## src/rtl/display_pkg.sv

```systemverilog
// Shared segment definitions and the hex-to-15-segment decoder used by the display blocks.
// Bit order: [0]a [1]b [2]c [3]d [4]e [5]f [6]g1 [7]g2 [8]h [9]i [10]j [11]k [12]l [13]m [14]dp
package display_pkg;

  localparam int SEG_W = 15;

  typedef logic [SEG_W-1:0] seg_t;

  localparam seg_t SEG_BLANK = 15'h0000;

  function automatic seg_t hex_segment_decode(input logic [3:0] nib);
    seg_t seg;
    case (nib)
      4'h0:    seg = 15'h0C3F;
      4'h1:    seg = 15'h0406;
      4'h2:    seg = 15'h00DB;
      4'h3:    seg = 15'h008F;
      4'h4:    seg = 15'h00E6;
      4'h5:    seg = 15'h00ED;
      4'h6:    seg = 15'h00FD;
      4'h7:    seg = 15'h0007;
      4'h8:    seg = 15'h00FF;
      4'h9:    seg = 15'h00EF;
      4'hA:    seg = 15'h00F7;
      4'hB:    seg = 15'h128F;
      4'hC:    seg = 15'h0039;
      4'hD:    seg = 15'h120F;
      4'hE:    seg = 15'h0079;
      default: seg = 15'h0071;
    endcase
    return seg;
  endfunction

endpackage

```

## src/rtl/scan_display_driver_if.sv

```systemverilog
// Datapath-to-display bundle for scan_display_driver.
// With DISPLAY_DIM_EN defined, a 4-bit brightness control is carried as well.
interface scan_display_driver_if #(
  parameter int DIGITS = 4
);
  import display_pkg::*;

  logic                  enable;
  logic                  load;
  logic [4*DIGITS-1:0]   value;
  logic [DIGITS-1:0]     blank;
  logic                  lz_en;
`ifdef DISPLAY_DIM_EN
  logic [3:0]            brightness;
`endif
  seg_t                  segment_pattern;
  logic [DIGITS-1:0]     digit_select;
  logic                  frame_done;

  modport master (
`ifdef DISPLAY_DIM_EN
    output brightness,
`endif
    output enable, load, value, blank, lz_en,
    input  segment_pattern, digit_select, frame_done
  );

  modport slave (
`ifdef DISPLAY_DIM_EN
    input  brightness,
`endif
    input  enable, load, value, blank, lz_en,
    output segment_pattern, digit_select, frame_done
  );

endinterface

```

## src/rtl/scan_prescaler.sv

```systemverilog
// Digit-slot timer: holds each digit for SCAN_DIV cycles, steps idx through the digits,
// and pulses frame_done_o for one cycle after idx wraps back to digit 0.
module scan_prescaler #(
  parameter int DIGITS   = 4,
  parameter int SCAN_DIV = 1000,
  localparam int CW      = $clog2(SCAN_DIV + 1),
  localparam int IW      = $clog2(DIGITS + 1)
) (
  input  logic          clk,
  input  logic          rst_n,
  input  logic          enable_i,
  output logic [IW-1:0] idx_o,
  output logic          frame_done_o
);

  localparam logic [CW-1:0] CNT_LAST = CW'(SCAN_DIV - 1);
  localparam logic [IW-1:0] IDX_LAST = IW'(DIGITS - 1);

  logic [CW-1:0] cnt_q, cnt_d;
  logic [IW-1:0] idx_q, idx_d;
  logic          frame_done_q, frame_done_d;

  always_comb begin
    cnt_d        = cnt_q;
    idx_d        = idx_q;
    frame_done_d = 1'b0;
    if (!enable_i) begin
      // Disabled: park on digit 0 so a re-enable starts with a full slot.
      cnt_d = '0;
      idx_d = '0;
    end else if (cnt_q == CNT_LAST) begin
      cnt_d        = '0;
      idx_d        = (idx_q == IDX_LAST) ? '0 : idx_q + 1'b1;
      frame_done_d = (idx_q == IDX_LAST);
    end else begin
      cnt_d = cnt_q + 1'b1;
    end
  end

  always_ff @(posedge clk or negedge rst_n) begin
    if (!rst_n) begin
      cnt_q        <= '0;
      idx_q        <= '0;
      frame_done_q <= 1'b0;
    end else begin
      cnt_q        <= cnt_d;
      idx_q        <= idx_d;
      frame_done_q <= frame_done_d;
    end
  end

  assign idx_o        = idx_q;
  assign frame_done_o = frame_done_q;

endmodule

```

## src/rtl/scan_display_driver.sv

```systemverilog
// Time-multiplexed 15-segment display driver with blanking and leading-zero suppression.
// Define DISPLAY_DIM_EN to add PWM dimming of the segments via the brightness input.
module scan_display_driver
  import display_pkg::*;
#(
  parameter int DIGITS   = 4,
  parameter int SCAN_DIV = 1000
) (
  input  logic                clk,
  input  logic                rst_n,
  scan_display_driver_if.slave bus
);

  localparam int IW    = $clog2(DIGITS + 1);
  localparam int NSLOT = 1 << IW;

  logic [IW-1:0]        idx;
  logic                 frame_done;

  logic [4*DIGITS-1:0]  shadow_q, shadow_d;
  seg_t                 seg_q, seg_d;
  logic [DIGITS-1:0]    sel_q, sel_d;

  logic [3:0]           nib [NSLOT];
  logic [NSLOT-1:0]     blank_slot;
  logic [NSLOT-1:0]     zero_from;
  logic [DIGITS-1:0]    onehot;
  logic                 suppressed;

  scan_prescaler #(
    .DIGITS   (DIGITS),
    .SCAN_DIV (SCAN_DIV)
  ) u_prescaler (
    .clk          (clk),
    .rst_n        (rst_n),
    .enable_i     (bus.enable),
    .idx_o        (idx),
    .frame_done_o (frame_done)
  );

  // Per-slot views padded to a power of two so idx can index them directly.
  for (genvar gi = 0; gi < NSLOT; gi++) begin : g_slot
    if (gi < DIGITS) begin : g_real
      assign nib[gi]        = shadow_q[4*gi +: 4];
      assign blank_slot[gi] = bus.blank[gi];
      assign zero_from[gi]  = (shadow_q[4*DIGITS-1:4*gi] == '0);
    end else begin : g_pad
      assign nib[gi]        = 4'h0;
      assign blank_slot[gi] = 1'b1;
      assign zero_from[gi]  = 1'b1;
    end
  end

  for (genvar gi = 0; gi < DIGITS; gi++) begin : g_onehot
    assign onehot[gi] = (idx == IW'(gi));
  end

  assign suppressed = blank_slot[idx] | (bus.lz_en & (idx != '0) & zero_from[idx]);

`ifdef DISPLAY_DIM_EN
  logic [3:0] pwm_q, pwm_d;

  always_comb begin
    pwm_d = bus.enable ? pwm_q + 4'd1 : 4'd0;
  end

  always_ff @(posedge clk or negedge rst_n) begin
    if (!rst_n) pwm_q <= 4'd0;
    else        pwm_q <= pwm_d;
  end
`endif

  always_comb begin
    shadow_d = bus.load ? bus.value : shadow_q;
    sel_d    = '0;
    seg_d    = SEG_BLANK;
    if (bus.enable) begin
      sel_d = onehot;
      if (!suppressed) seg_d = hex_segment_decode(nib[idx]);
`ifdef DISPLAY_DIM_EN
      // pwm > brightness is the same test as pwm >= brightness+1 without the 5-bit sum.
      if (pwm_q > bus.brightness) seg_d = SEG_BLANK;
`endif
    end
  end

  always_ff @(posedge clk or negedge rst_n) begin
    if (!rst_n) begin
      shadow_q <= '0;
      seg_q    <= SEG_BLANK;
      sel_q    <= '0;
    end else begin
      shadow_q <= shadow_d;
      seg_q    <= seg_d;
      sel_q    <= sel_d;
    end
  end

  assign bus.segment_pattern = seg_q;
  assign bus.digit_select    = sel_q;
  assign bus.frame_done      = frame_done;

endmodule

```

## src/flat_wrapper.sv

```systemverilog
// flat-port wrapper written by rule: the top's interface ports become plain ports
module scan_display_driver_flat import display_pkg::*;
#(
  parameter int DIGITS   = 4,
  parameter int SCAN_DIV = 1000
)
  (clk, rst_n, bus_enable, bus_load, bus_value, bus_blank, bus_lz_en, bus_segment_pattern, bus_digit_select, bus_frame_done);
  scan_display_driver_if #(.DIGITS(DIGITS)) bus_i ();
  input  logic clk;
  input  logic rst_n;
  input wire logic [$bits(bus_i.enable)-1:0] bus_enable;
  input wire logic [$bits(bus_i.load)-1:0] bus_load;
  input wire logic [$bits(bus_i.value)-1:0] bus_value;
  input wire logic [$bits(bus_i.blank)-1:0] bus_blank;
  input wire logic [$bits(bus_i.lz_en)-1:0] bus_lz_en;
  output wire logic [$bits(bus_i.segment_pattern)-1:0] bus_segment_pattern;
  output wire logic [$bits(bus_i.digit_select)-1:0] bus_digit_select;
  output wire logic [$bits(bus_i.frame_done)-1:0] bus_frame_done;
  assign bus_i.enable = bus_enable;
  assign bus_i.load = bus_load;
  assign bus_i.value = bus_value;
  assign bus_i.blank = bus_blank;
  assign bus_i.lz_en = bus_lz_en;
  assign bus_segment_pattern = bus_i.segment_pattern;
  assign bus_digit_select = bus_i.digit_select;
  assign bus_frame_done = bus_i.frame_done;
  scan_display_driver #(.DIGITS(DIGITS), .SCAN_DIV(SCAN_DIV)) u_core (.clk(clk), .rst_n(rst_n), .bus(bus_i));
endmodule
```

## config.mk

```make
export PLATFORM = ihp-sg13g2
export DESIGN_NAME = scan_display_driver_flat
export DESIGN_NICKNAME = d
export VERILOG_FILES = /design/src/rtl/display_pkg.sv /design/src/rtl/scan_display_driver_if.sv /design/src/rtl/scan_prescaler.sv /design/src/rtl/scan_display_driver.sv /design/src/flat_wrapper.sv
export SDC_FILE = /design/constraint.sdc
export NUM_CORES = 1
export LEC_CHECK = 0
export BUFFER_PORTS_ARGS = -buffer_cell sg13g2_buf_4
export CORE_MARGIN = 35
export CORE_UTILIZATION = 25
export DETAILED_ROUTE_END_ITERATION = 10
export MAX_ROUTING_LAYER = Metal4
export PLACE_DENSITY = 0.41
export SYNTH_ARGS = -nofsm -noshare
export SYNTH_HDL_FRONTEND = slang
export SYNTH_SLANG_ARGS = --single-unit
```

## constraint.sdc

```tcl
create_clock -name clk -period 1.6 [get_ports clk]
set_clock_uncertainty 0.1 [all_clocks]
set_input_delay 0.08 -clock clk [delete_from_list [all_inputs] [get_ports clk]]
set_output_delay 0.08 -clock clk [all_outputs]
set_load 0.02 [all_outputs]
```

# Word-level counts from Yosys, hierarchy flattened
# Memories as Yosys holds them, arrays and structs flattened.
# Index checks and enable logic that the tools add are counted.
dict set report word_totals {
  inputBits 25
  elab_cells 43
  rom_bits 192
  mem_count 1
  regBits 49
}
# name words width read_ports rd_ports_with_merged_regs wr line
set memory_table {}
lappend memory_table {{(name not given)} 16 12 1 0 0 display_pkg.sv:13} ;# case (nib)
dict set report classes {
  n_lt_le_gt_ge 2
  addsub 2
  bitwise_logic 4
  n_reduce_logical 6
  n_eq_ne 5
  mux 17
}
# cell n
set op_table {}
lappend op_table {{$mux W15} 2}
lappend op_table {{$mux W10} 2}
lappend op_table {{$logic_not A16 Y1} 1}
lappend op_table {{$bmux W4 S3} 1}
lappend op_table {{$logic_not A12 Y1} 1}
lappend op_table {{$mux W4} 3}
lappend op_table {{$add A10 B1 Y10 const B} 1}
lappend op_table {{$eq A10 B10 Y1 const B} 1}
lappend op_table {{$mux W3} 3}
lappend op_table {{$logic_not A8 Y1} 1}
lappend op_table {{$bmux W1 S3} 2}
lappend op_table {{$eq A3 B2 Y1 const B} 2}
lappend op_table {{$ge A4 B4 Y1 const B} 1}
lappend op_table {{$logic_not A4 Y1} 1}
lappend op_table {{$lt A3 B4 Y1 const B} 1}
lappend op_table {{$mux W1} 4}
lappend op_table {{$not A3 Y4} 1}
lappend op_table {{$add A3 B1 Y3 const B} 1}
lappend op_table {{$eq A3 B1 Y1 const B} 1}
lappend op_table {{$logic_not A3 Y1} 1}
lappend op_table {{$reduce_bool A3 Y1} 1}
lappend op_table {{$and A1 B1 Y1} 2}
lappend op_table {{$ne A2 B1 Y1 const B} 1}
lappend op_table {{$or A1 B1 Y1} 1}

# Logic depth before layout (Yosys ltp)
# Gate-level depths: netlist of run 1.
dict set report logic_depth {
  ltp_word 7
  mapped_depth 7
}

# By module
# Synthesis of run 1 repeated with hierarchy kept, for this count alone.
dict set report hier_totals {
  hier_cells 204
  area_unflattened_um2 4122.2
}
# module area_each_um2 seq_area_each_um2 cells_each instances
set by_module_without_submodules {}
lappend by_module_without_submodules {scan_display_driver 2781.4 1518.7 130 1}
lappend by_module_without_submodules {scan_prescaler 1340.8 685.8 74 1}

# Least setup slack after synthesis of run 1
# OpenSTA, ideal clock, no wires.
dict set report synth_timing {
  path_kind {reg2reg}
  startpoint {reg u_core.u_prescaler.idx_q[0] (netlist: u_core.u_prescaler.idx_o[0])}
  endpoint {reg u_core.seg_q[5] (netlist: u_core.bus.segment_pattern[5])}
  synth_period_minus_slack_ns 1.165
  slack_ns 0.435
  arrival_time_ns 0.925
  path_buffers 0
  path_stages_with_launch 6
  setup_ns 0.140
  cell_sequence {dfrbpq_1 > mux4_1 > nor2b_2 > o21ai_1 > o21ai_1 > a221oi_1}
}
dict set report synth_via {
  elab_chain_cells 7
  elab_cells_between_ends 15
}
# element line
set synth_rtl {}
lappend synth_rtl {{start: declaration} scan_prescaler.sv:20} ;# logic [IW-1:0] idx_q, idx_d;
lappend synth_rtl {{start signal: assignment} scan_prescaler.sv:47} ;# idx_q <= idx_d;
lappend synth_rtl {{$not A3 Y4 (implied by the code)} scan_display_driver.sv:79} ;# if (!suppressed) seg_d = hex_segment_decode(nib[idx]);
lappend synth_rtl {{$bmux W4 S3} scan_display_driver.sv:79}
lappend synth_rtl {{$mux W4 (implied by the code) (2 in a row)} scan_display_driver.sv:79}
lappend synth_rtl {{$mem_v2 Z16 W12} --}
lappend synth_rtl {{$mux W15 *} scan_display_driver.sv:79}
lappend synth_rtl {{$mux W15 *} scan_display_driver.sv:77} ;# if (bus.enable) begin
lappend synth_rtl {{named net u_core.seg_d[5]} scan_display_driver.sv:21} ;# seg_t seg_q, seg_d;
lappend synth_rtl {{end signal: assignment} scan_display_driver.sv:94} ;# seg_q <= seg_d;
lappend synth_rtl {{end: declaration} scan_display_driver.sv:21}
# The timed path passes the listed nets; every way through them passes the cells marked *. The select of a mux whose other input is x is not followed.
# A chain may end at the register's enable or synchronous reset.

# Final worst setup path of run 1
dict set report layout_timing {
  startpoint {reg u_core.u_prescaler.idx_q[1] (netlist: u_core.u_prescaler.idx_o[1])}
  endpoint {reg u_core.seg_q[7] (netlist: u_core.bus.segment_pattern[7])}
}
# The elaborated chain is that of the path after synthesis.

==> key figures, run 1 <==
Critical path
  – Crit path DAT: 1.47 ns
  – R2R cell count: 5
  – RR Endpoint: u_core.bus.segment_pattern[7]
  – Crit-path max FO: 8
  – R2r startpoint: u_core.u_prescaler.idx_o[1]
  – Critical path class: flop to flop
  – Critical path capture point type: flop
  – Setup crit start kind: flop
  – Critical path data required time: 1.59 ns
  – R2r setup slk: 0.13 ns

Synthesis
  – Post-Synthesis Cell Area: 3820 µm²
  – Compound-Gate Fraction of Synth Area: 0.0441
  – Primary FF master, synth: dfrbpq_1
  – Netlist cell types: 37
  – Flops & latches, synth: 45
  – Simple-Gate Fraction of Synth Area: 0.152
  – Main combinational cell family by area after synthesis: simple AND/OR/NAND/NOR gates
  – Mapped Cells: 176
  – Mux cell area share after synthesis: 0.126
  – Sequential-to-total area share from yosys stat: 0.577
  – Xor/xnor share of the synthesized area: 0.0494
  – Ys Warns: 1
  – Mapped Avg Cell Area: approximately 22 µm²

Clocking
  – H-tree levels: 3
  – CTS clk-pin slew, worst paths: 0.05 ns
  – CTS tree: done
  – Setup Buffers After CTS: 0
  – CTS buffer count: 9
  – Deepest clock path buffer count: 2
  – Root Driver: buf_4
  – CTS Sinks: between 40 and 50
  – Worst skew pair latency: ~0.24 ns

Global route
  – First-pass GRT wire length: about 11 mm
  – Pin count of the biggest net entering global routing: 9
  – GRT Util Overall: 0.0399
  – Initial antenna violation count: 0
  – GRT overflow: 0
  – Vias in the first global route: 1710

Route
  – Vias after detailed routing: 1465
  – Wire length on Metal2: 4.05 mm
  – Final ANT Viol Nets: 0
  – Metal3 WL post-DR: 3.61 mm
  – # DRC: 0
  – DRT Pass-1 Iters: 4
  – WL Metal4: 53 µm
  – Drt wl/cell: between 20 and 30 µm
  – Via density: around 5.7
  – Final WL: approximately 7.7 mm
  – Detailed Route Iter0 Violations: 39

Layout
  – Ant diodes: 0
  – Reg area: 2200 µm²
  – FILL cells: 945
  – Final #Nets: between 200 and 300
  – Commonest cells after routing, fill and taps aside: buf_4, dfrbpq_1, dlygate4sd3_1
  – Non-filler cells, final: 258
  – Final instance area: 4900 µm²
  – Area growth syn-to-layout: 28.3%
  – Most common cell after layout, fill and taps aside: buf_4
  – Multi-input logic area: around 1400 µm²
  – Fraction of layout cells with a size suffix above 1: 0.217

Place
  – IO Port Bufs: 41
  – Placed Instances: 224
  – Dpl hpwl: a little over 6 mm
  – Placement-stage cell area: 4400 µm²
  – RD Place Congestion: 0.629

Floorplanning
  – Core area: 14500 µm²
  – Die ar.: 37500 µm²
  – I/O Pins: between 40 and 50
  – Die Y: just under 200 µm
  – Die X: 194 µm
  – Tap cells: 0
  – Num rows: 31
  – Initial core utilization: 0.264

Hold path
  – Hold Path Sink: u_core.shadow_q[3]
  – WHS Path Cells: 3
  – Min-delay src: bus_load
  – Hold Crit Class: primary input to flop

STA
  – Max-fanout violation count: 0
  – Worst Max-Slew Pin Slew: 0.219 ns
  – Max Freq: 679 MHz
  – Fin. Hold Viols: 0
  – Period Utilization, post-route: 0.921
  – Final setup fails: 0
  – Headroom to the max-slew limit: 0.912
  – RSZ-0062 raised after global routing: no
  – Total negative slack: 0 ns
  – Slew Viols, Final: 0
  – Tmin final: between 1 and 1.5 ns

Power and ir drop
  – Max VDD drop: 6520 µV
  – Power per standard cell area: 472 nW/µm²
  – Design Power: 2.32 mW
  – Leak pwr: 623 nW

Run
  – Max_cap viols: 0

Status
  – Status: complete, no violations
## final cells by class
cell class	count	area share
timing repair buffer	80	0.220
clock inverter	3	0.00333
inverter	4	0.00592
sequential	45	0.450
tie	3	0.00444
multi-input combinational	114	0.290
clock buffer	9	0.0266
## state kept, by name (all words and copies together), names as in the netlist
register and flops:
u_core.u_prescaler.idx_o 3, u_core.shadow_q 16, u_core.u_prescaler.frame_done_o 1, u_core.bus.segment_pattern 11, u_core.bus.digit_select 4, u_core.u_prescaler.cnt_q 10
## per-layer routing
metal   GRT usage  share of wire  vias up
Metal5          -              0        -
Metal4          0         0.0069        0
Metal3     0.0502           0.47        9
Metal2     0.0669           0.52      648
Metal1          -              -      808
## how the worst max path moves through the flow
stage / start / to / slack (ns) / cells after the start
after floorplan: u_core.u_prescaler.idx_o[0] / u_core.bus.segment_pattern[5] / 0.43 / 5
after global placement: u_core.u_prescaler.idx_o[1] / u_core.bus.segment_pattern[5] / 0.22 / 5
after detailed placement: u_core.u_prescaler.idx_o[1] / u_core.bus.segment_pattern[7] / 0.14 / 5
after CTS: u_core.u_prescaler.idx_o[1] / u_core.bus.segment_pattern[7] / 0.12 / 5
after global routing: u_core.u_prescaler.idx_o[1] / u_core.bus.segment_pattern[7] / 0.04 / 5
final: u_core.u_prescaler.idx_o[1] / u_core.bus.segment_pattern[7] / 0.13 / 5
## critical path, stage by stage (launching register included)
cell,delay (ns)
dfrbpq_1,0.28
buf_1,0.21
mux4_1,0.27
or3_1,0.17
buf_1,0.16
nor3_1,0.15
## report_power, final
group	total (mW)	internal [mW]	switching, mW
clock	0.457	0.212	0.244
sequential	1.61	1.58	0.0259
combinational	0.254	0.148	0.106
## timing repair
action | 4_1_cts | 5_1_grt
hold buffers | 22 | 0
gates resized for setup | 0 | 0
hold endpoints to repair | 23 | 0
## synth_stat cells (all sizes together), types with 2 or more instances
master / n / share of area
dfrbpq: 45 / 0.58
nor2b: 3 / 0.0081
a22oi: 2 / 0.0057
mux4: 5 / 0.050
and4: 2 / 0.0076
or2: 3 / 0.0071
inv: 4 / 0.0076
a21oi: 6 / 0.016
nand2b: 2 / 0.0047
xor2: 7 / 0.027
xnor2: 6 / 0.023
a21o: 2 / 0.0066
and3: 3 / 0.010
buf: 12 / 0.042
o21ai: 2 / 0.0047
nand3: 4 / 0.0095
nor2: 20 / 0.039
mux2: 16 / 0.076
nand2: 10 / 0.019
nor3: 6 / 0.014
a221oi: 3 / 0.011
and2: 6 / 0.014
nor4: 2 / 0.0057
## per-stage QoR
| stage | setup slack (ns) | utilization | hold slack [ns] |
|---|---|---|---|
| 2_1_floorplan | 0.435 | - | 0.0665 |
| 3_3_place_gp | 0.222 | 0.304 | 0.175 |
| 3_5_place_dp | 0.142 | 0.304 | 0.175 |
| 4_1_cts | 0.118 | 0.339 | 0.102 |
| 5_1_grt | 0.0384 | 0.339 | 0.0984 |
| 6_report | 0.127 | 0.339 | 0.117 |
## logic make-up (layout without fill, tap and decap cells)
family,Yosys count,count (layout)
compound gates,15,15
xor+xnor,13,13
buf+inv,16,96
flops,45,45
mux,21,21
other cells,1,3
simple gates,65,65
Power figures use the tool's default switching activity.
==> run 2: changes to the inputs <==
--- a/config.mk
+++ b/config.mk
@@ -10,7 +10,8 @@
 export CORE_UTILIZATION = 25
 export DETAILED_ROUTE_END_ITERATION = 10
 export MAX_ROUTING_LAYER = Metal4
-export PLACE_DENSITY = 0.41
+export PLACE_DENSITY = 0.4
 export SYNTH_ARGS = -nofsm -noshare
 export SYNTH_HDL_FRONTEND = slang
+export SYNTH_HIERARCHICAL = 1
 export SYNTH_SLANG_ARGS = --single-unit
==> key figures, run 2 <==
Layout
  – Commonest cells after routing, fill and taps aside: buf_4, dfrbpq_1, dlygate4sd3_1, nor2_1, buf_1 (was buf_4, dfrbpq_1, dlygate4sd3_1)
  – Ant diodes: 0 (unchanged)
  – Biggest register: u_core/shadow_q (was u_core.shadow_q)
  – Fraction of layout cells with a size suffix above 1: 0.218 (was 0.217)
  – Final #Nets: 308 (was 282)
  – Largest register FFs: 16 (unchanged)
  – FILL cells: 1042 (was 945)
  – Area growth syn-to-layout: 25.0% (was 28.3%)
  – Most common cell after layout, fill and taps aside: buf_4 (unchanged)

Power and ir drop
  – Max VDD drop: 6910 µV (was 6520 µV)
  – Comb pwr share: 0.111 (was 0.110)
  – Leak pwr: 707 nW (was 623 nW)
  – Power Internal: 1.94 mW (about the same)
  – Sequential share of power: 0.693 (about the same)
  – P_sw: 0.384 mW (was 0.376 mW)
  – Sw Share: 0.165 (was 0.162)
  – Clk network pwr share: 0.196 (was 0.197)
  – Power per standard cell area: 451 nW/µm² (was 472 nW/µm²)

Critical path
  – Critical path class: flop to flop (unchanged)
  – Critical path capture point type: flop (unchanged)
  – Crit path DAT: 1.40 ns (was 1.47 ns)
  – Critical path data required time: 1.59 ns (about the same)
  – Cell breakdown of the critical path: mux4_1 -> buf_1 -> buf_1 -> nand2_1 -> o21ai_1 -> a221oi_1 (was buf_1 -> mux4_1 -> or3_1 -> buf_1 -> nor3_1)
  – R2R cell count: 6 (was 5)
  – Max stage delay on crit path: 0.34 ns (was 0.28 ns)
  – Crit-path max FO: 7 (was 8)
  – R2r setup slk: 0.18 ns (was 0.13 ns)
  – Cell repeated most along the worst path: buf_1 (unchanged)
  – Crit path buffers/inverters: 2 (unchanged)
  – R2r startpoint: u_core/u_prescaler/idx_o[1] (was u_core.u_prescaler.idx_o[1])
  – Top delay family on crit path: multiplexers (was buffers and inverters)
  – Slowest CP cell: mux4_1 (was dfrbpq_1)
  – Setup crit start kind: flop (unchanged)
  – RR Endpoint: u_core/bus.segment_pattern[5] (was u_core.bus.segment_pattern[7])

Run
  – Max_cap viols: 0 (unchanged)

STA
  – Slew Viols, Final: 0 (unchanged)
  – Hold_ws: 0.122 ns (was 0.117 ns)
  – Tmin final: 1.42 ns (was 1.47 ns)
  – Worst Max-Slew Pin Slew: 0.239 ns (was 0.219 ns)
  – Total negative slack: 0 ns (unchanged)
  – Final setup fails: 0 (unchanged)
  – Max Freq: 706 MHz (was 679 MHz)
  – Period Utilization, post-route: 0.885 (was 0.921)
  – RSZ-0062 raised after global routing: no (unchanged)
  – Max-fanout violation count: 0 (unchanged)
  – Fin. Hold Viols: 0 (unchanged)
  – Headroom to the max-slew limit: 0.905 (was 0.912)

Synthesis
  – Post-Synthesis Cell Area: 4120 µm² (was 3820 µm²)
  – Mapped Cells: 204 (was 176)
  – Yosys top cell area share: 0.535 (was 0.577)
  – Yosys top cell by area: dfrbpq_1 (unchanged)
  – Primary FF master, synth: dfrbpq_1 (unchanged)
  – Ys Warns: 5 (was 1)
  – Flops & latches, synth: 45 (unchanged)
  – Commonest cells post-synth: dfrbpq_1, nor2_1, mux2_1 (unchanged)
  – Top cells by area, synth: dfrbpq_1, mux2_1, mux4_1, nor2_1, nand2_1 (was dfrbpq_1, mux2_1, mux4_1, nor2_1, xor2_1)
  – Mapped Avg Cell Area: 20.2 µm² (was 21.7 µm²)
  – Sequential-to-total area share from yosys stat: 0.535 (was 0.577)
  – Count leader, synth: dfrbpq_1 (unchanged)
  – Netlist cell types: 35 (was 37)

Route
  – # DRC: 0 (unchanged)
  – DRT Pass-1 Iters: 4 (unchanged)
  – Via density: 5.99 (was 5.68)
  – Final WL: 8.24 mm (was 7.71 mm)
  – Detailed Route Iter0 Violations: 62 (was 39)
  – Vias after detailed routing: 1702 (was 1465)
  – Final ANT Viol Nets: 0 (unchanged)
  – Drt wl/cell: 29.0 µm (was 29.9 µm)

Floorplanning
  – Die X: 198 µm (was 194 µm)
  – Die ar.: 39400 µm² (was 37500 µm²)
  – Tap cells: 0 (unchanged)
  – Num rows: 33 (was 31)
  – Core area: 16000 µm² (was 14500 µm²)
  – I/O Pins: 45 (unchanged)
  – Die Y: 198 µm (was 194 µm)
  – Initial core utilization: 0.258 (was 0.264)

Status
  – Status: complete, no violations (unchanged)

Clocking
  – CTS buffer count: 9 (unchanged)
  – H-tree levels: 3 (unchanged)
  – Setup Buffers After CTS: 0 (unchanged)
  – CTS tree: done (unchanged)
  – CTS clk-pin slew, worst paths: 0.04 ns (was 0.05 ns)
  – CTS Sinks: 45 (unchanged)
  – Deepest clock path buffer count: 2 (unchanged)
  – Root Driver: buf_4 (unchanged)
  – Worst skew pair latency: 0.23 ns (was 0.24 ns)

Hold path
  – Hold Crit Class: primary input to flop (unchanged)
  – Hold Path Sink: u_core/bus.segment_pattern[3] (was u_core.shadow_q[3])
  – Min-delay src: bus_blank[1] (was bus_load)
  – WHS Path Cells: 4 (was 3)

Place
  – Dpl hpwl: 6.52 mm (was 6.04 mm)
  – IO Port Bufs: 41 (unchanged)
  – RD Place Congestion: 0.607 (was 0.629)

Global route
  – Pin count of the biggest net entering global routing: 9 (unchanged)
  – GRT Util Overall: 0.0400 (was 0.0399)
  – Vias in the first global route: 1885 (was 1710)
  – GRT overflow: 0 (unchanged)
  – First-pass GRT wire length: 12.8 mm (was 11.5 mm)
  – Initial antenna violation count: 0 (unchanged)
run 2: cell count changes in the layout (fill, tap and decap cells not counted), moves of 3 or more:
cell / before / now
or3_2: 0 / 3
and2_1: 6 / 2
xnor2_1: 6 / 3
nand4_1: 1 / 4
xor2_1: 7 / 4
o21ai_1: 2 / 7
a21oi_1: 5 / 10
nand2b_1: 2 / 6
inv_1: 5 / 9
nand2_1: 10 / 13
run 2: logic make-up (layout without fill, tap and decap cells):
logic type      count (synthesis)  in the layout  synth area share
xor+xnor                        7              7            0.0246
simple gates                   79             79             0.181
buf+inv                        21             99            0.0568
flops                          45             45             0.535
compound gates                 27             27            0.0704
mux                            24             24             0.131
other cells                     1              3           0.00176
run 2: power groups by stage:
stage / Sequential, mW / Clock, mW / Combinational [mW]
after floorplan: 1.63 / 0 / 0.130
after global placement: 1.63 / 0 / 0.231
after detailed placement: 1.63 / 0 / 0.229
after CTS: 1.61 / 0.476 / 0.263
after global routing: 1.62 / 0.517 / 0.285
final: 1.61 / 0.455 / 0.259
run 2: cell type report:
class / instances / area, µm² / area share
timing repair buffer: 81 / 1070 / 0.208
clock inverter: 3 / 16.3 / 0.00317
tie: 3 / 21.8 / 0.00423
multi-input combinational: 137 / 1680 / 0.325
inverter: 6 / 32.7 / 0.00634
clock buffer: 9 / 131 / 0.0254
sequential: 45 / 2200 / 0.428
run 2: per-layer routing:
| layer | track usage | wire (µm) | up-vias |
|---|---|---|---|
| Metal1 | - | - | 917 |
| Metal2 | 0.0664 | 4140 | 783 |
| Metal3 | 0.0507 | 4100 | 2 |
| Metal4 | 0 | 5 | 0 |
| Metal5 | - | 0 | - |
run 2: how the worst max path moves through the flow:
stage	startpoint	to	slack (ns)	cells after the start
floorplan	u_core/u_prescaler/idx_o[1]	u_core/bus.segment_pattern[3]	0.34	6
global placement	u_core/u_prescaler/idx_o[1]	u_core/bus.segment_pattern[5]	0.26	6
detailed placement	u_core/u_prescaler/idx_o[1]	u_core/bus.segment_pattern[5]	0.19	6
CTS	u_core/u_prescaler/idx_o[1]	u_core/bus.segment_pattern[5]	0.18	6
global route	u_core/u_prescaler/idx_o[1]	u_core/bus.segment_pattern[5]	0.09	6
finish	u_core/u_prescaler/idx_o[1]	u_core/bus.segment_pattern[5]	0.18	6
run 2: per-stage QoR:
step                      instances  power, mW  area [µm²]  utilization  setup WS (ns)
after floorplan                 206       1.76        4140            -          0.342
after global placement          252       1.86        4680        0.293          0.256
after detailed placement        252       1.86        4680        0.293          0.191
after CTS                       284       2.35        5150        0.322          0.177
after global routing            284       2.42        5150        0.322         0.0895
final                           284       2.32        5150        0.322          0.184
run 2: timing repair:
item                       in CTS  in global routing
resized for setup               0                  0
setup endpoints to repair       0                  0
hold endpoints to repair       23                  0
hold buffers                   20                  0
run 2: worst register-to-register path, delay by kind of cell, from the launching register on:
family	cells	stage delay (ns)
compound gates	2	0.20
buf+inv	2	0.26
flops	1	0.33
mux	1	0.35
simple gates	1	0.04
==> run 3: changes to the inputs <==
--- a/config.mk
+++ b/config.mk
@@ -5,6 +5,7 @@
 export SDC_FILE = /design/constraint.sdc
 export NUM_CORES = 1
 export LEC_CHECK = 0
+export ABC_AREA = 1
 export BUFFER_PORTS_ARGS = -buffer_cell sg13g2_buf_4
 export CORE_MARGIN = 35
 export CORE_UTILIZATION = 25
==> key figures, run 3 <==
Status
  – Status: complete, no violations (unchanged)

STA
  – Max Freq: 719 MHz (was 706 MHz)
  – Final setup fails: 0 (unchanged)
  – Setup ws final: 0.209 ns (was 0.184 ns)
  – Total negative slack: 0 ns (unchanged)
  – Max-fanout violation count: 0 (unchanged)
  – Slew Viols, Final: 0 (unchanged)
  – Headroom to the max-slew limit: 0.912 (was 0.905)
  – Worst Max-Slew Pin Slew: 0.222 ns (was 0.239 ns)
  – Tmin final: 1.39 ns (was 1.42 ns)
  – Fin. Hold Viols: 0 (unchanged)
  – RSZ-0062 raised after global routing: no (unchanged)
  – Period Utilization, post-route: 0.869 (was 0.885)

Global route
  – Vias in the first global route: 1990 (was 1885)
  – Initial antenna violation count: 0 (unchanged)
  – Pin count of the biggest net entering global routing: 9 (unchanged)
  – First-pass GRT wire length: 12.7 mm (was 12.8 mm)
  – GRT overflow: 0 (unchanged)
  – GRT Util Overall: 0.0413 (was 0.0400)

Synthesis
  – Mapped Avg Cell Area: 16.3 µm² (was 20.2 µm²)
  – Top cells by area, synth: dfrbpq_1, nand2_1, nand3_1, nor2_1, mux2_1 (was dfrbpq_1, mux2_1, mux4_1, nor2_1, nand2_1)
  – Mapped Cells: 243 (was 204)
  – Yosys top cell by area: dfrbpq_1 (unchanged)
  – Ys Warns: 5 (unchanged)
  – Commonest cells post-synth: dfrbpq_1, nand2_1, inv_1 (was dfrbpq_1, nor2_1, mux2_1)
  – Netlist cell types: 25 (was 35)
  – Primary FF master, synth: dfrbpq_1 (unchanged)
  – Yosys top cell area share: 0.556 (was 0.535)
  – Flops & latches, synth: 45 (unchanged)
  – Post-Synthesis Cell Area: 3960 µm² (was 4120 µm²)
  – Sequential-to-total area share from yosys stat: 0.556 (was 0.535)
  – Count leader, synth: dfrbpq_1 (unchanged)

Clocking
  – CTS Sinks: 45 (unchanged)
  – Worst skew pair latency: 0.24 ns (was 0.23 ns)
  – Root Driver: buf_4 (unchanged)
  – Deepest clock path buffer count: 2 (unchanged)
  – CTS clk-pin slew, worst paths: 0.05 ns (was 0.04 ns)
  – H-tree levels: 3 (unchanged)
  – CTS tree: done (unchanged)
  – CTS buffer count: 9 (unchanged)

Layout
  – Most common cell after layout, fill and taps aside: buf_4 (unchanged)
  – Commonest cells after routing, fill and taps aside: buf_4, dfrbpq_1, nand2_1 (was buf_4, dfrbpq_1, dlygate4sd3_1, nor2_1, buf_1)
  – Final #Nets: 354 (was 308)
  – Biggest register: u_core/shadow_q (unchanged)
  – Ant diodes: 0 (unchanged)
  – Largest register FFs: 16 (unchanged)
  – Final instance area: 5110 µm² (was 5150 µm²)
  – Non-filler cells, final: 330 (was 284)
  – Area growth syn-to-layout: 29.0% (was 25.0%)
  – Fraction of layout cells with a size suffix above 1: 0.239 (was 0.218)

Run
  – Max_cap viols: 0 (unchanged)

Floorplanning
  – Die X: 196 µm (was 198 µm)
  – Num rows: 32 (was 33)
  – I/O Pins: 45 (unchanged)
  – Die ar.: 38400 µm² (was 39400 µm²)
  – Tap cells: 0 (unchanged)
  – Die Y: 196 µm (was 198 µm)
  – Core area: 15200 µm² (was 16000 µm²)
  – Initial core utilization: 0.261 (was 0.258)

Place
  – Placement-stage cell area: 4610 µm² (was 4680 µm²)
  – RD Place Congestion: 0.611 (was 0.607)
  – Placed Instances: 296 (was 252)
  – IO Port Bufs: 41 (unchanged)
  – Post-place setup slack: 0.215 ns (was 0.191 ns)
  – Dpl hpwl: 6.73 mm (was 6.52 mm)

Critical path
  – Critical path class: flop to flop (unchanged)
  – Setup crit start kind: flop (unchanged)
  – Critical path capture point type: flop (unchanged)
  – Slowest CP cell: dfrbpq_1 (was mux4_1)
  – Crit-path max FO: 8 (was 7)
  – Max stage delay on crit path: 0.26 ns (was 0.34 ns)
  – Critical path data required time: 1.60 ns (was 1.59 ns)
  – Crit path DAT: 1.39 ns (was 1.40 ns)
  – Cell breakdown of the critical path: buf_1 -> nor2_2 -> a21oi_1 -> nand4_1 -> a21oi_2 -> inv_1 -> nor3_1 (was mux4_1 -> buf_1 -> buf_1 -> nand2_1 -> o21ai_1 -> a221oi_1)

Route
  – Wire length on Metal2: 3.95 mm (was 4.14 mm)
  – WL Metal4: 38 µm (was 5 µm)
  – Detailed Route Iter0 Violations: 47 (was 62)
  – Final ANT Viol Nets: 0 (unchanged)
  – Via density: 5.37 (was 5.99)
  – Vias after detailed routing: 1773 (was 1702)
  – Metal3 WL post-DR: 4.26 mm (was 4.10 mm)
  – # DRC: 0 (unchanged)
  – Final WL: 8.25 mm (was 8.24 mm)
  – Drt wl/cell: 25.0 µm (was 29.0 µm)
  – DRT Pass-1 Iters: 4 (unchanged)

Power and ir drop
  – Leak pwr: 655 nW (was 707 nW)
  – Max VDD drop: 9220 µV (was 6910 µV)
  – Sw Share: 0.208 (was 0.165)
  – Power per standard cell area: 509 nW/µm² (was 451 nW/µm²)
  – P_sw: 0.541 mW (was 0.384 mW)
  – Clk network pwr share: 0.179 (was 0.196)
  – Comb pwr share: 0.182 (was 0.111)
  – Sequential share of power: 0.639 (was 0.693)
  – Power Internal: 2.06 mW (was 1.94 mW)

Hold path
  – Hold Crit Class: primary input to flop (unchanged)
-- run 3: changes by cell type after synthesis, sizes merged, moves of 8 or more --
cell,change
nand2,+35
inv,+24
nand3,+15
mux2,-11
nor2,+10
o21ai,+8
-- run 3: layout make-up --
type | count | area [µm²]
sequential | 45 | 2200
fill | 1019 | 10100
clock buffer | 9 | 131
inverter | 30 | 171
multi-input combinational | 159 | 1490
timing repair buffer | 81 | 1090
tie | 3 | 21.8
clock inverter | 3 | 16.3
-- run 3: through the flow --
| step | hold WS [ns] | total power [mW] | utilization |
|---|---|---|---|
| finish | 0.0604 | 2.60 | 0.336 |
| global route | 0.0684 | 2.73 | 0.336 |
| CTS | 0.0551 | 2.64 | 0.336 |
| detailed placement | 0.148 | 2.13 | 0.303 |
| global placement | 0.150 | 2.13 | 0.303 |
| floorplan | 0.0756 | 1.95 | - |
-- run 3: final timing paths --
check	startpoint	end	slack, ns	depth (start not counted)
setup / recovery	u_core/u_prescaler/idx_o[0]	u_core/bus.segment_pattern[11]	0.21	7
setup reg to reg	u_core/u_prescaler/idx_o[0]	u_core/bus.segment_pattern[11]	0.21	7
min in group asynchronous	rst_n	u_core/shadow_q[11]	0.29	2
hold / removal	bus_load	u_core/shadow_q[6]	0.06	4
hold reg to reg	u_core/u_prescaler/cnt_q[0]	u_core/u_prescaler/cnt_q[0]	0.19	1
max in group asynchronous	rst_n	u_core/u_prescaler/cnt_q[3]	0.59	4
-- run 3: layer usage --
metal,part of all wire,global-route usage,vias to the layer above
Metal5,0,-,-
Metal4,0.0046,0,0
Metal3,0.52,0.0549,8
Metal2,0.48,0.0656,781
Metal1,-,-,984
-- run 3: power by group through the flow --
stage	sequential (mW)	clock (mW)	combinational, mW
6_report	1.66	0.466	0.473
5_1_grt	1.67	0.528	0.530
4_1_cts	1.67	0.493	0.482
3_5_place_dp	1.69	0	0.443
3_3_place_gp	1.69	0	0.448
2_1_floorplan	1.71	0	0.240
-- run 3: repair_timing --
item                                   in CTS  in global routing
setup buffers                               0                  0
hold buffers                               22                  0
endpoints found under the hold margin      28                  0
resized for setup                           0                  0
-- run 3: cell families after synthesis --
family                 after synthesis  synth area share
AND/OR/NAND/NOR                    124             0.274
flip-flops                          45             0.556
other                                1           0.00183
AO/OA/AOI/OAI                       27            0.0641
multiplexers                         8            0.0366
buffers and inverters               38            0.0673
-- run 3: critical path: cells and delay by family (launching register included) --
kind                   cells  cell delay (ns)
buffers and inverters      2             0.33
AND/OR/NAND/NOR            3             0.33
flip-flops                 1             0.26
AO/OA/AOI/OAI              2             0.25
